**src/rtl/obj_frame_sequencer.sv**
```systemverilog
// obj_frame_sequencer: periodic snapshot of object locations, streamed out one word per valid/ready handshake
module obj_frame_sequencer #(
    parameter int NUM_OBJ   = 6,
    parameter int LOC_WIDTH = 21,
    parameter int PERIOD    = 10000,
    parameter int OVR_WIDTH = 8,
    localparam int IDX_W    = (NUM_OBJ > 1) ? $clog2(NUM_OBJ) : 1
) (
    input  logic                         clk_in,
    input  logic                         rst_in,
    input  logic                         enable_in,
    input  logic                         changed_only_in,
    input  logic [NUM_OBJ*LOC_WIDTH-1:0] obj_loc_in,
    output logic                         out_valid_out,
    input  logic                         out_ready_in,
    output logic [LOC_WIDTH-1:0]         out_data_out,
    output logic [IDX_W-1:0]             out_idx_out,
    output logic                         out_last_out,
    output logic                         frame_done_out,
    output logic [OVR_WIDTH-1:0]         overrun_count_out
);
    localparam int CNT_W = $clog2(PERIOD);

    typedef enum logic {IDLE, STREAM} state_t;

    state_t                 state_q, state_d;
    logic [CNT_W-1:0]       cnt_q, cnt_d;
    logic [LOC_WIDTH-1:0]   snap_q [NUM_OBJ];
    logic [LOC_WIDTH-1:0]   snap_d [NUM_OBJ];
    logic [LOC_WIDTH-1:0]   prev_q [NUM_OBJ];
    logic [LOC_WIDTH-1:0]   prev_d [NUM_OBJ];
    logic [NUM_OBJ-1:0]     mask_q, mask_d;
    logic [IDX_W-1:0]       idx_q, idx_d;
    logic [LOC_WIDTH-1:0]   data_q, data_d;
    logic                   valid_q, valid_d, last_q, last_d, done_q, done_d;
    logic [OVR_WIDTH-1:0]   ovr_q, ovr_d;
    logic                   tick, hs;

    always_comb begin
        tick    = enable_in && (cnt_q == CNT_W'(PERIOD - 1));
        hs      = valid_q && out_ready_in;
        cnt_d   = (!enable_in || tick) ? '0 : cnt_q + 1'b1;
        state_d = state_q;
        snap_d  = snap_q;
        prev_d  = prev_q;
        mask_d  = mask_q;
        ovr_d   = ovr_q;
        done_d  = 1'b0;
        if (state_q == IDLE) begin
            if (tick) begin
                for (int k = 0; k < NUM_OBJ; k++) begin
                    snap_d[k] = obj_loc_in[k*LOC_WIDTH +: LOC_WIDTH];
                    mask_d[k] = !changed_only_in || (obj_loc_in[k*LOC_WIDTH +: LOC_WIDTH] != prev_q[k]);
                end
                state_d = (|mask_d) ? STREAM : IDLE;
                done_d  = ~|mask_d;
            end
        end else begin
            if (tick)
                ovr_d = (&ovr_q) ? ovr_q : ovr_q + 1'b1;
            if (hs) begin
                prev_d[idx_q] = snap_q[idx_q];
                mask_d[idx_q] = 1'b0;
                state_d       = last_q ? IDLE : STREAM;
                done_d        = last_q;
            end
        end
        // bits below idx are always clear while streaming, so the lowest set bit is the next word
        idx_d = '0;
        for (int k = NUM_OBJ - 1; k >= 0; k--)
            if (mask_d[k])
                idx_d = IDX_W'(k);
        valid_d = (state_d == STREAM);
        last_d  = valid_d;
        for (int k = 0; k < NUM_OBJ; k++)
            if (mask_d[k] && k > int'(idx_d))
                last_d = 1'b0;
        data_d = valid_d ? snap_d[idx_d] : '0;
    end

    always_ff @(posedge clk_in) begin
        if (rst_in) begin
            state_q <= IDLE;
            cnt_q   <= '0;
            snap_q  <= '{default: '0};
            prev_q  <= '{default: '0};
            mask_q  <= '0;
            idx_q   <= '0;
            data_q  <= '0;
            valid_q <= 1'b0;
            last_q  <= 1'b0;
            done_q  <= 1'b0;
            ovr_q   <= '0;
        end else begin
            state_q <= state_d;
            cnt_q   <= cnt_d;
            snap_q  <= snap_d;
            prev_q  <= prev_d;
            mask_q  <= mask_d;
            idx_q   <= idx_d;
            data_q  <= data_d;
            valid_q <= valid_d;
            last_q  <= last_d;
            done_q  <= done_d;
            ovr_q   <= ovr_d;
        end
    end

    assign out_valid_out     = valid_q;
    assign out_data_out      = data_q;
    assign out_idx_out       = idx_q;
    assign out_last_out      = last_q;
    assign frame_done_out    = done_q;
    assign overrun_count_out = ovr_q;
endmodule

```
**config.mk**
```make
export PLATFORM = ihp-sg13g2
export DESIGN_NAME = obj_frame_sequencer
export DESIGN_NICKNAME = d
export VERILOG_FILES = /design/src/rtl/obj_frame_sequencer.sv
export SDC_FILE = /design/constraint.sdc
export NUM_CORES = 1
export LEC_CHECK = 0
export BUFFER_PORTS_ARGS = -buffer_cell sg13g2_buf_4
export CAP_MARGIN = 20
export CORE_UTILIZATION = 40
export CTS_CLUSTER_SIZE = 8
export DETAILED_ROUTE_END_ITERATION = 16
export PLACE_DENSITY = 0.65
export SLEW_MARGIN = 20
export SYNTH_ARGS = -nofsm -noshare
export SYNTH_HDL_FRONTEND = slang
export SYNTH_SLANG_ARGS = --single-unit
```
**constraint.sdc**
```tcl
create_clock -name clk_in -period 2.2 [get_ports clk_in]
set_input_delay 0.44 -clock clk_in [delete_from_list [all_inputs] [get_ports clk_in]]
set_output_delay 0.44 -clock clk_in [all_outputs]
set_load 0.1 [all_outputs]
```
==> flow_metrics.py, run 1 <==
metrics = {
    "outcome": {
        "status": "finished, violations left",
        "violations": "setup timing",
    },
    "synth": {
        "synthCells": 1987,
        "yosysTopAreaCell": "dfrbpq_1",
        "synth_flop_cell": "dfrbpq_1",
        "syn_area_um2": 31700,
        "ys_seq_area_share_pct": 47.4,
        "synth_warnings": 1,
        "avgSynthCellArea_um2": 16.0,
        "synth_area_leaders": "dfrbpq_1 (47%), nand2_1 (12%), mux2_1 (7.7%)",
        "ys_seq_elements": 307,
        "synth_top_area_share_pct": 47.4,
        "yosys.cell_types.count": 34,
    },
    "worst_setup_path": {
        "end_kind": "flip-flop",
        "crit_fanout": 8,
        "rr_worst_depth": 15,
        "ff2ff_setup_slack_ns": -0.12,
        "cp.required_ns": 2.36,
        "start_kind": "primary input",
        "rr_endpoint": "out_data_out[10]",
        "r2r-start": "prev_q[47]",
        "crit_type": "primary input to flip-flop",
        "crit_arrival_ns": 2.51,
    },
    "drt": {
        "drtPass1Iterations": 5,
        "viasPerCell": 5.96,
        "drtAntennaViolNets": 0,
        "drc": 0,
        "vias": 16800,
        "drtIter0Drc": 1271,
        "routed_wl_um": 89100,
        "wl_per_cell_um": 31.5,
    },
    "timing": {
        "tightest_slew_ns": 0.534,
        "drv_fanout": 0,
        "max_freq_mhz": 424,
        "setup_viol": 19,
        "fin_crit_ns": 2.36,
        "rsz0062_at_grt": "yes",
        "finalHoldViolations": 0,
        "drv_slew": 0,
        "finalCritPeriodShare_pct": 107,
        "whs_ns": 0.291,
        "layout_setup_ws_ns": -0.157,
        "relSlewSlack_pct": 78.7,
        "finalSetupTns_ns": -1.50,
        "finClkSkew_ns": 0.00812,
    },
    "job": {
        "maxCapViolCount": 0,
    },
    "clock_network": {
        "numCtsBuffers": 48,
        "cts_buffer_depth": 3,
        "cts.sinks": 307,
        "htree_num_levels": 3,
        "cts_hold_buffers": 0,
        "cts_tree": "done",
        "insertion_delay_ns": 0.27,
        "path_clk_slew_ns": 0.03,
        "clockRootBuffer": "buf_16",
    },
    "floorplanning": {
        "die_area_um2": 100000,
        "die_w_um": 317,
        "row_count": 74,
        "num_tap_cells": 0,
        "core_um2": 78500,
        "io-pin-count": 166,
        "start_util_pct": 40.4,
        "die_height_um": 317,
    },
    "layout": {
        "n_fill_cell": 4470,
        "multi_input_area_um2": 14900,
        "fin_nets": 2954,
        "ff_latch_area_um2": 15000,
        "syn2layout_area_growth_pct": 31.0,
        "antenna_cells": 0,
        "finalInstanceArea_um2": 41500,
        "drive_gt1_share_pct": 12.1,
    },
    "power": {
        "total_leakage_power_nw": 2540,
        "p_per_area_nw_per_um2": 317,
        "peakVddDrop_mv": 12.7,
        "finalPower_w": 0.0132,
    },
    "grt": {
        "grt_pass1_vias": 16500,
        "track_usage_pct": 11.5,
        "grt_pass1_wl_um": 129000,
        "grt-ovfl-total": 0,
        "antenna_found_initial": 0,
        "grt_max_degree": 9,
    },
    "worst_hold_path": {
        "hold_end": "snap_q[115]",
        "whs_path_depth": 2,
        "hold_class": "flip-flop to flip-flop",
        "holdCritStartpoint": "snap_q[115]",
    },
    "placed_design": {
        "dp_hpwl_um": 74600,
        "portBuffers": 165,
        "dpl_cell_area_um2": 38700,
        "place_congestion": 0.513,
    },
}
-- cells in the mapped netlist (all sizes together) (7+ instances only) --
master and count:
nand3 31, inv 66, o21ai 43, a21oi 267
dfrbpq 307, a221oi 49, nor2b 19, nor2 86
nand2 536, nand4 40, buf 166, xor2 23
xnor2 121, mux2 134, and3 7, a22oi 35
mux4 10, nor4 15
-- metrics by stage --
step	util, %	instances	setup slack, ns
after detailed placement	49.2	2750	-0.443
after global placement	49.2	2750	-0.503
after global routing	52.9	2823	-0.249
after CTS	52.7	2815	-0.0352
after floorplan	-	2293	-0.0511
final	52.9	2823	-0.157
-- per-layer routing --
metal / GRT usage [%] / part of all wire (%) / routed length [um] / vias up
Metal1: - / - / - / 8328
Metal2: 28.5 / 51 / 45400 / 7821
Metal3: 18.0 / 43 / 38400 / 652
Metal4: 0.567 / 5.8 / 5140 / 15
Metal5: 0 / 0.13 / 115 / -
-- cells in the final DEF, fill, tap and decap left out, types with 40 or more instances in the layout --
cell,count
buf_4,181
buf_1,380
nand2_1,533
nand4_1,40
nor2_1,82
tiehi,307
buf_2,56
a221oi_1,49
dfrbpq_1,302
buf_16,56
a21oi_1,265
xnor2_1,121
o21ai_1,43
inv_1,66
mux2_1,132
-- how the worst max path moves through the flow --
stage | startpoint | to | slack [ns] | cells after the start
after global placement | obj_loc_in[77] | out_data_out[17] | -0.50 | 14
after CTS | prev_q[56] | out_data_out[16] | -0.04 | 13
after global routing | prev_q[56] | out_data_out[4] | -0.25 | 14
after floorplan | enable_in | out_data_out[20] | -0.05 | 15
final | obj_loc_in[68] | out_data_out[10] | -0.16 | 16
after detailed placement | enable_in | out_data_out[14] | -0.44 | 16
-- state kept, by name, indices dropped and copies added, names as in the netlist --
| signal | count |
|---|---|
| out_last_out | 1 |
| overrun_count_out | 8 |
| out_idx_out | 3 |
| prev_q | 126 |
| snap_q | 126 |
| out_valid_out | 1 |
| cnt_q | 14 |
| out_data_out | 21 |
| mask_q | 6 |
| frame_done_out | 1 |
-- critical path, cell delays in order --
cell	delay (ns)
buf_8	0.06
xnor2_1	0.21
nand4_1	0.25
nor2_1	0.12
nand4_1	0.13
buf_2	0.12
a221oi_1	0.17
nand2b_1	0.12
buf_2	0.11
buf_8	0.11
buf_16	0.08
buf_1	0.07
mux2_1	0.16
a221oi_1	0.19
a22oi_1	0.11
nand2_1	0.04
-- report_power, final --
part	internal, W	switching [W]	total [W]
Combinational	0.000227	0.000312	0.000539
Clock	0.00331	0.00175	0.00505
Sequential	0.00756	0.000000693	0.00757
-- cell families after synthesis --
group / count (synthesis) / share of synthesized area, %
buffers and inverters: 232 / 5.72
multiplexers: 144 / 8.87
AND/OR/NAND/NOR: 759 / 18.8
AO/OA/AOI/OAI: 400 / 12.6
other: 1 / 0.0229
XOR/XNOR: 144 / 6.59
flip-flops: 307 / 47.4
-- layout make-up --
type | count | area share (%)
Clock buffer | 50 | 5.46
Inverter | 66 | 0.865
Multi-Input combinational cell | 1447 | 35.9
Sequential cell | 307 | 36.2
Tie cell | 307 | 5.37
Timing Repair Buffer | 646 | 16.2
-- timing repair --
item | CTS | global route
resized for setup | 35 | 24
cloned | 0 | 0
pin swaps | 40 | 29
setup endpoints to repair | 22 | 40
setup buffers | 16 | 9
endpoints found under the hold margin | 0 | 0
Power figures use the tool's default switching activity.
==> run 2: changes to the inputs <==
Settings changed: ABC_AREA set to 1, PLACE_DENSITY 0.65 to 0.64.
==> flow_metrics.py, run 2 <==
metrics = {
    "synth": {
        "ys_seq_area_share_pct": 46.5,
        "synth_compound_area_share_pct": 16.0,
        "post-synth-top-count-cell": "nor2_1",
        "yosys-mux-area-fraction_pct": 0,
        "synth_comb_area_leader": "simple AND/OR/NAND/NOR gates",
        "synth_top_area_share_pct": 46.5,
        "synthCells": 2254,
        "syn_area_um2": 32300,
        "avgSynthCellArea_um2": 14.3,
        "yosys-top-cells-count": "nor2_1 (328), dfrbpq_1 (307), a21oi_1 (297)",
        "synth_warnings": 1,
        "synth_area_leaders": "dfrbpq_1 (47%), a21oi_1 (8.3%), nor2_1 (7.4%)",
        "yosys.cell_types.count": 37,
        "synthSimpleGateAreaFrac_pct": 26.3,
        "ys_seq_elements": 307,
        "yosysTopAreaCell": "dfrbpq_1",
        "synth_xor_area_share_pct": 2.34,
        "synth_flop_cell": "dfrbpq_1",
    },
    "grt": {
        "grt_max_degree": 9,
        "grt_pass1_wl_um": 136000,
        "antenna_found_initial": 0,
        "grt_pass1_vias": 17100,
        "grt-ovfl-total": 0,
        "track_usage_pct": 12.1,
    },
    "job": {
        "maxCapViolCount": 0,
    },
    "layout": {
        "layout_common_cells": "nor2_1 (328), buf_1 (315), tiehi (307), dfrbpq_1 (302), a21oi_1 (297)",
        "n_fill_cell": 4643,
        "fin_util_pct": 51.7,
        "finalInstanceArea_um2": 41000,
        "antenna_cells": 0,
        "syn2layout_area_growth_pct": 27.0,
        "fin_nets": 3138,
        "drive_gt1_share_pct": 15.8,
        "layout_commonest_cell": "nor2_1",
    },
    "timing": {
        "tightest_slew_ns": 0.470,
        "finalHoldViolations": 0,
        "max_freq_mhz": 479,
        "fin_crit_ns": 2.09,
        "layout_setup_ws_ns": 0.113,
        "setup_viol": 0,
        "drv_fanout": 0,
        "finClkSkew_ns": 0.00752,
        "finalCritPeriodShare_pct": 94.9,
        "drv_slew": 0,
        "relSlewSlack_pct": 81.2,
    },
    "floorplanning": {
        "io-pin-count": 166,
        "die_area_um2": 102000,
        "num_tap_cells": 0,
        "core_um2": 79400,
        "die_height_um": 319,
        "die_w_um": 319,
        "start_util_pct": 40.7,
        "row_count": 74,
    },
    "placed_design": {
        "portBuffers": 165,
        "post-place-ws_ns": -0.150,
        "place_congestion": 0.536,
        "dpl_cell_area_um2": 38700,
        "dp_hpwl_um": 79900,
    },
    "drt": {
        "vias": 17700,
        "wl_metal4_um": 6200,
        "dr_wl_metal3_um": 45600,
        "drtAntennaViolNets": 0,
        "drc": 0,
        "routed_wl_um": 95600,
        "drtPass1Iterations": 7,
        "wl_metal2_um": 43600,
        "viasPerCell": 5.87,
        "wl_per_cell_um": 31.8,
        "drtIter0Drc": 1420,
    },
    "worst_setup_path": {
        "critPathMostFrequentCell": "nand2_2",
        "crit_arrival_ns": 2.23,
        "cp.buffers_inverters": 5,
        "end_kind": "flip-flop",
        "crit_fanout": 6,
        "max_stage_delay_ns": 0.21,
        "crit_chain": "buf_4, inv_2, a21oi_1, nand2_1, nor2_1, nand2_1, nor2_1, buf_2, nand3_1, nand2_2, nand2_2, nand2_2, nand2_2, nand2_2, nand2_2, buf_1, buf_1, nand2_1, nand3_1, a21oi_2",
        "crit_slowest_cell": "nand3_1",
        "crit_type": "primary input to flip-flop",
        "cp.required_ns": 2.35,
        "start_kind": "primary input",
        "crit_family": "simple AND/OR/NAND/NOR gates",
    },
    "worst_hold_path": {
        "hold_class": "flip-flop to flip-flop",
    },
    "power": {
        "peakVddDrop_mv": 14.6,
        "finalPower_w": 0.0131,
        "total_leakage_power_nw": 2600,
        "p_per_area_nw_per_um2": 320,
    },
    "clock_network": {
        "insertion_delay_ns": 0.27,
        "cts.sinks": 307,
        "numCtsBuffers": 48,
        "clockRootBuffer": "buf_16",
        "path_clk_slew_ns": 0.02,
        "cts_tree": "done",
        "htree_num_levels": 3,
        "cts_buffer_depth": 3,
    },
    "outcome": {
        "status": "completed",
    },
}
run 2: changes by cell type after synthesis, sizes merged, moves of 19 or more:
cell	before	now
nor2	86	408
nand2	536	266
mux2	134	0
inv	66	179
o21ai	43	156
xnor2	121	35
nor3	4	72
nor2b	19	74
nand3	31	80
a221oi	49	1
nand2b	3	49
a21oi	267	312
a22oi	35	74
nand4	40	21
run 2: logic make-up (layout without fill, tap and decap cells):
| logic type | Yosys count | after routing |
|---|---|---|
| AOI/OAI and AO/OA | 545 | 545 |
| xor gates and xnor gates | 52 | 52 |
| buffers and inverters | 354 | 801 |
| DFF | 307 | 307 |
| other | 1 | 307 |
| and+or+nand+nor | 995 | 995 |
run 2: cell type report:
type	instances	area, um^2	area share [%]
sequential	307	15000	36.7
inverter	179	1010	2.47
multi-input combinational	1592	14400	35.2
clock buffer	50	2270	5.53
tie	307	2230	5.43
timing repair buffer	572	6020	14.7
run 2: stage by stage:
step                setup TNS [ns]  hold slack [ns]  std cells
floorplan                        0            0.258       2560
global placement             -1.82            0.275       2947
detailed placement           -1.94            0.278       2947
CTS                              0            0.285       2997
global route              -0.00700            0.304       3007
finish                           0            0.281       3007
run 2: timing repair:
item	in CTS	in global routing
endpoints found under the setup margin	0	22
setup buffers	0	11
hold buffers	0	0
gates resized for setup	0	10
run 2: final timing paths:
path              startpoint               end  slack (ns)  depth (start not counted)
max          changed_only_in   out_data_out[6]        0.11                         20
min                cnt_q[13]         cnt_q[13]        0.28                          1
max reg2reg        cnt_q[13]  out_data_out[15]        0.13                         20
min reg2reg        cnt_q[13]         cnt_q[13]        0.28                          1
run 2: report_power, final:
group          internal [W]  switching [W]
Clock               0.00331        0.00176
Combinational      0.000190       0.000288
Sequential          0.00756    0.000000620
run 2: layer usage:
layer,track usage (%),share of wire [%]
Metal4,0.606,6.5
Metal3,20.6,48
Metal2,27.7,46
Metal5,0,0.20
==> run 3: changes to the inputs <==
Settings changed: CORE_UTILIZATION 40 to 32, PLACE_DENSITY 0.64 to 0.54.
==> flow_metrics.py, run 3 (synthesis gave the netlist of run 2 again) <==
metrics = {
    "clock_network": {
        "insertion_delay_ns": 0.28,
        "cts.sinks": 307,
        "cts_hold_buffers": 0,
        "path_clk_slew_ns": 0.02,
        "cts_buffer_depth": 3,
        "cts_tree": "done",
        "clockRootBuffer": "buf_16",
        "numCtsBuffers": 48,
        "htree_num_levels": 3,
    },
    "power": {
        "p_per_area_nw_per_um2": 314,
        "total_leakage_power_nw": 3790,
        "peakVddDrop_mv": 10.1,
    },
    "drt": {
        "wl_per_cell_um": 33.1,
        "drtIter0Drc": 1019,
        "routed_wl_um": 104000,
        "drtPass1Iterations": 5,
        "drc": 0,
        "vias": 17600,
        "drtAntennaViolNets": 0,
        "viasPerCell": 5.64,
    },
    "placed_design": {
        "portBuffers": 165,
        "post-place-ws_ns": -0.186,
        "dp_hpwl_um": 88400,
        "place_congestion": 0.548,
        "dpl_cell_area_um2": 39600,
        "dp_cells": 3076,
    },
    "worst_setup_path": {
        "crit_type": "primary input to flip-flop",
        "crit_fanout": 8,
        "start_kind": "primary input",
        "crit_arrival_ns": 2.22,
        "end_kind": "flip-flop",
        "cp.required_ns": 2.36,
    },
    "floorplanning": {
        "io-pin-count": 166,
        "die_area_um2": 124000,
        "start_util_pct": 32.5,
        "core_um2": 99500,
        "die_height_um": 353,
        "row_count": 83,
        "die_w_um": 353,
        "num_tap_cells": 0,
    },
    "layout": {
        "fin_util_pct": 42.2,
        "drive_gt1_share_pct": 15.4,
        "syn2layout_area_growth_pct": 29.9,
        "antenna_cells": 0,
        "finalInstanceArea_um2": 42000,
        "fin_nets": 3260,
        "layout_common_cells": "buf_1 (428), nor2_1 (328), dfrbpq_1 (307), tiehi (307), a21oi_1 (294)",
        "n_fill_cell": 6285,
        "fin_cells": 3129,
        "layout_commonest_cell": "buf_1",
    },
    "timing": {
        "fin_crit_ns": 2.06,
        "setup_viol": 0,
        "finalSetupTns_ns": 0,
        "finalHoldViolations": 0,
        "drv_fanout": 0,
        "max_freq_mhz": 484,
        "tightest_slew_ns": 0.468,
        "layout_setup_ws_ns": 0.135,
        "finClkSkew_ns": 0.00945,
        "relSlewSlack_pct": 81.3,
        "rsz0062_at_grt": "no",
        "drv_slew": 0,
        "finalCritPeriodShare_pct": 93.9,
    },
    "outcome": {
        "status": "completed",
    },
    "worst_hold_path": {
        "hold_class": "flip-flop to flip-flop",
    },
    "grt": {
        "grt-ovfl-total": 0,
        "grt_pass1_vias": 18000,
        "grt_pass1_wl_um": 145000,
        "grt_max_degree": 9,
        "antenna_found_initial": 0,
        "track_usage_pct": 10.8,
    },
    "job": {
        "maxCapViolCount": 0,
    },
}
-- run 3: cell types whose count changed in the layout (fill, tap and decap cells not counted), sizes merged --
cell  delta
buf    +122
-- run 3: layout make-up --
class | count | area (um^2) | area share (%)
Multi-Input combinational cell | 1592 | 14500 | 34.5
Timing Repair Buffer | 694 | 6950 | 16.6
Tie cell | 307 | 2230 | 5.31
Inverter | 179 | 1010 | 2.42
Sequential cell | 307 | 15000 | 35.8
Clock buffer | 50 | 2270 | 5.41
-- run 3: layer usage --
metal	vias up	share of wire, %	track usage, %	routed length, um
Metal1	9069	-	-	-
Metal2	8117	47	23.5	48200
Metal3	443	49	19.2	50800
Metal4	18	4.1	0.650	4270
Metal5	-	0.32	0.0611	330
-- run 3: timing repair --
item | in CTS | in global routing
setup buffers | 0 | 3
gates resized for setup | 0 | 11
endpoints found under the setup margin | 0 | 11
-- run 3: metrics by stage --
stage          total power (W)  hold slack [ns]
4_1_cts                 0.0132            0.293
3_5_place_dp           0.00813            0.287
3_3_place_gp           0.00813            0.268
6_report                0.0132            0.291
5_1_grt                 0.0134            0.297
2_1_floorplan          0.00782            0.258
-- run 3: final timing paths --
path	to	slack, ns	start	depth (start not counted)
max	out_data_out[0]	0.14	changed_only_in	19
min	cnt_q[0]	0.29	cnt_q[0]	1
max reg2reg	out_data_out[0]	0.16	cnt_q[0]	17
min reg2reg	cnt_q[0]	0.29	cnt_q[0]	1
-- run 3: worst max-delay path, stage by stage --
cell	delay (ns)
buf_4	0.08
inv_2	0.08
buf_2	0.12
a21oi_1	0.08
nand4_1	0.12
nor2_1	0.08
nand3_1	0.11
buf_4	0.12
nand2_1	0.04
nand2_2	0.07
nor2_2	0.11
nor2_2	0.09
buf_4	0.12
buf_2	0.11
nor2_2	0.07
nor2_2	0.04
nand2_1	0.03
nand3_1	0.20
a21oi_2	0.09
-- run 3: where the power goes --
| part | switching [W] | total, W | internal [W] |
|---|---|---|---|
| combinational | 0.000298 | 0.000511 | 0.000213 |
| sequential | 0.000000876 | 0.00756 | 0.00756 |
| clock | 0.00180 | 0.00511 | 0.00331 |
| total | 0.00210 | 0.0132 | 0.0111 |
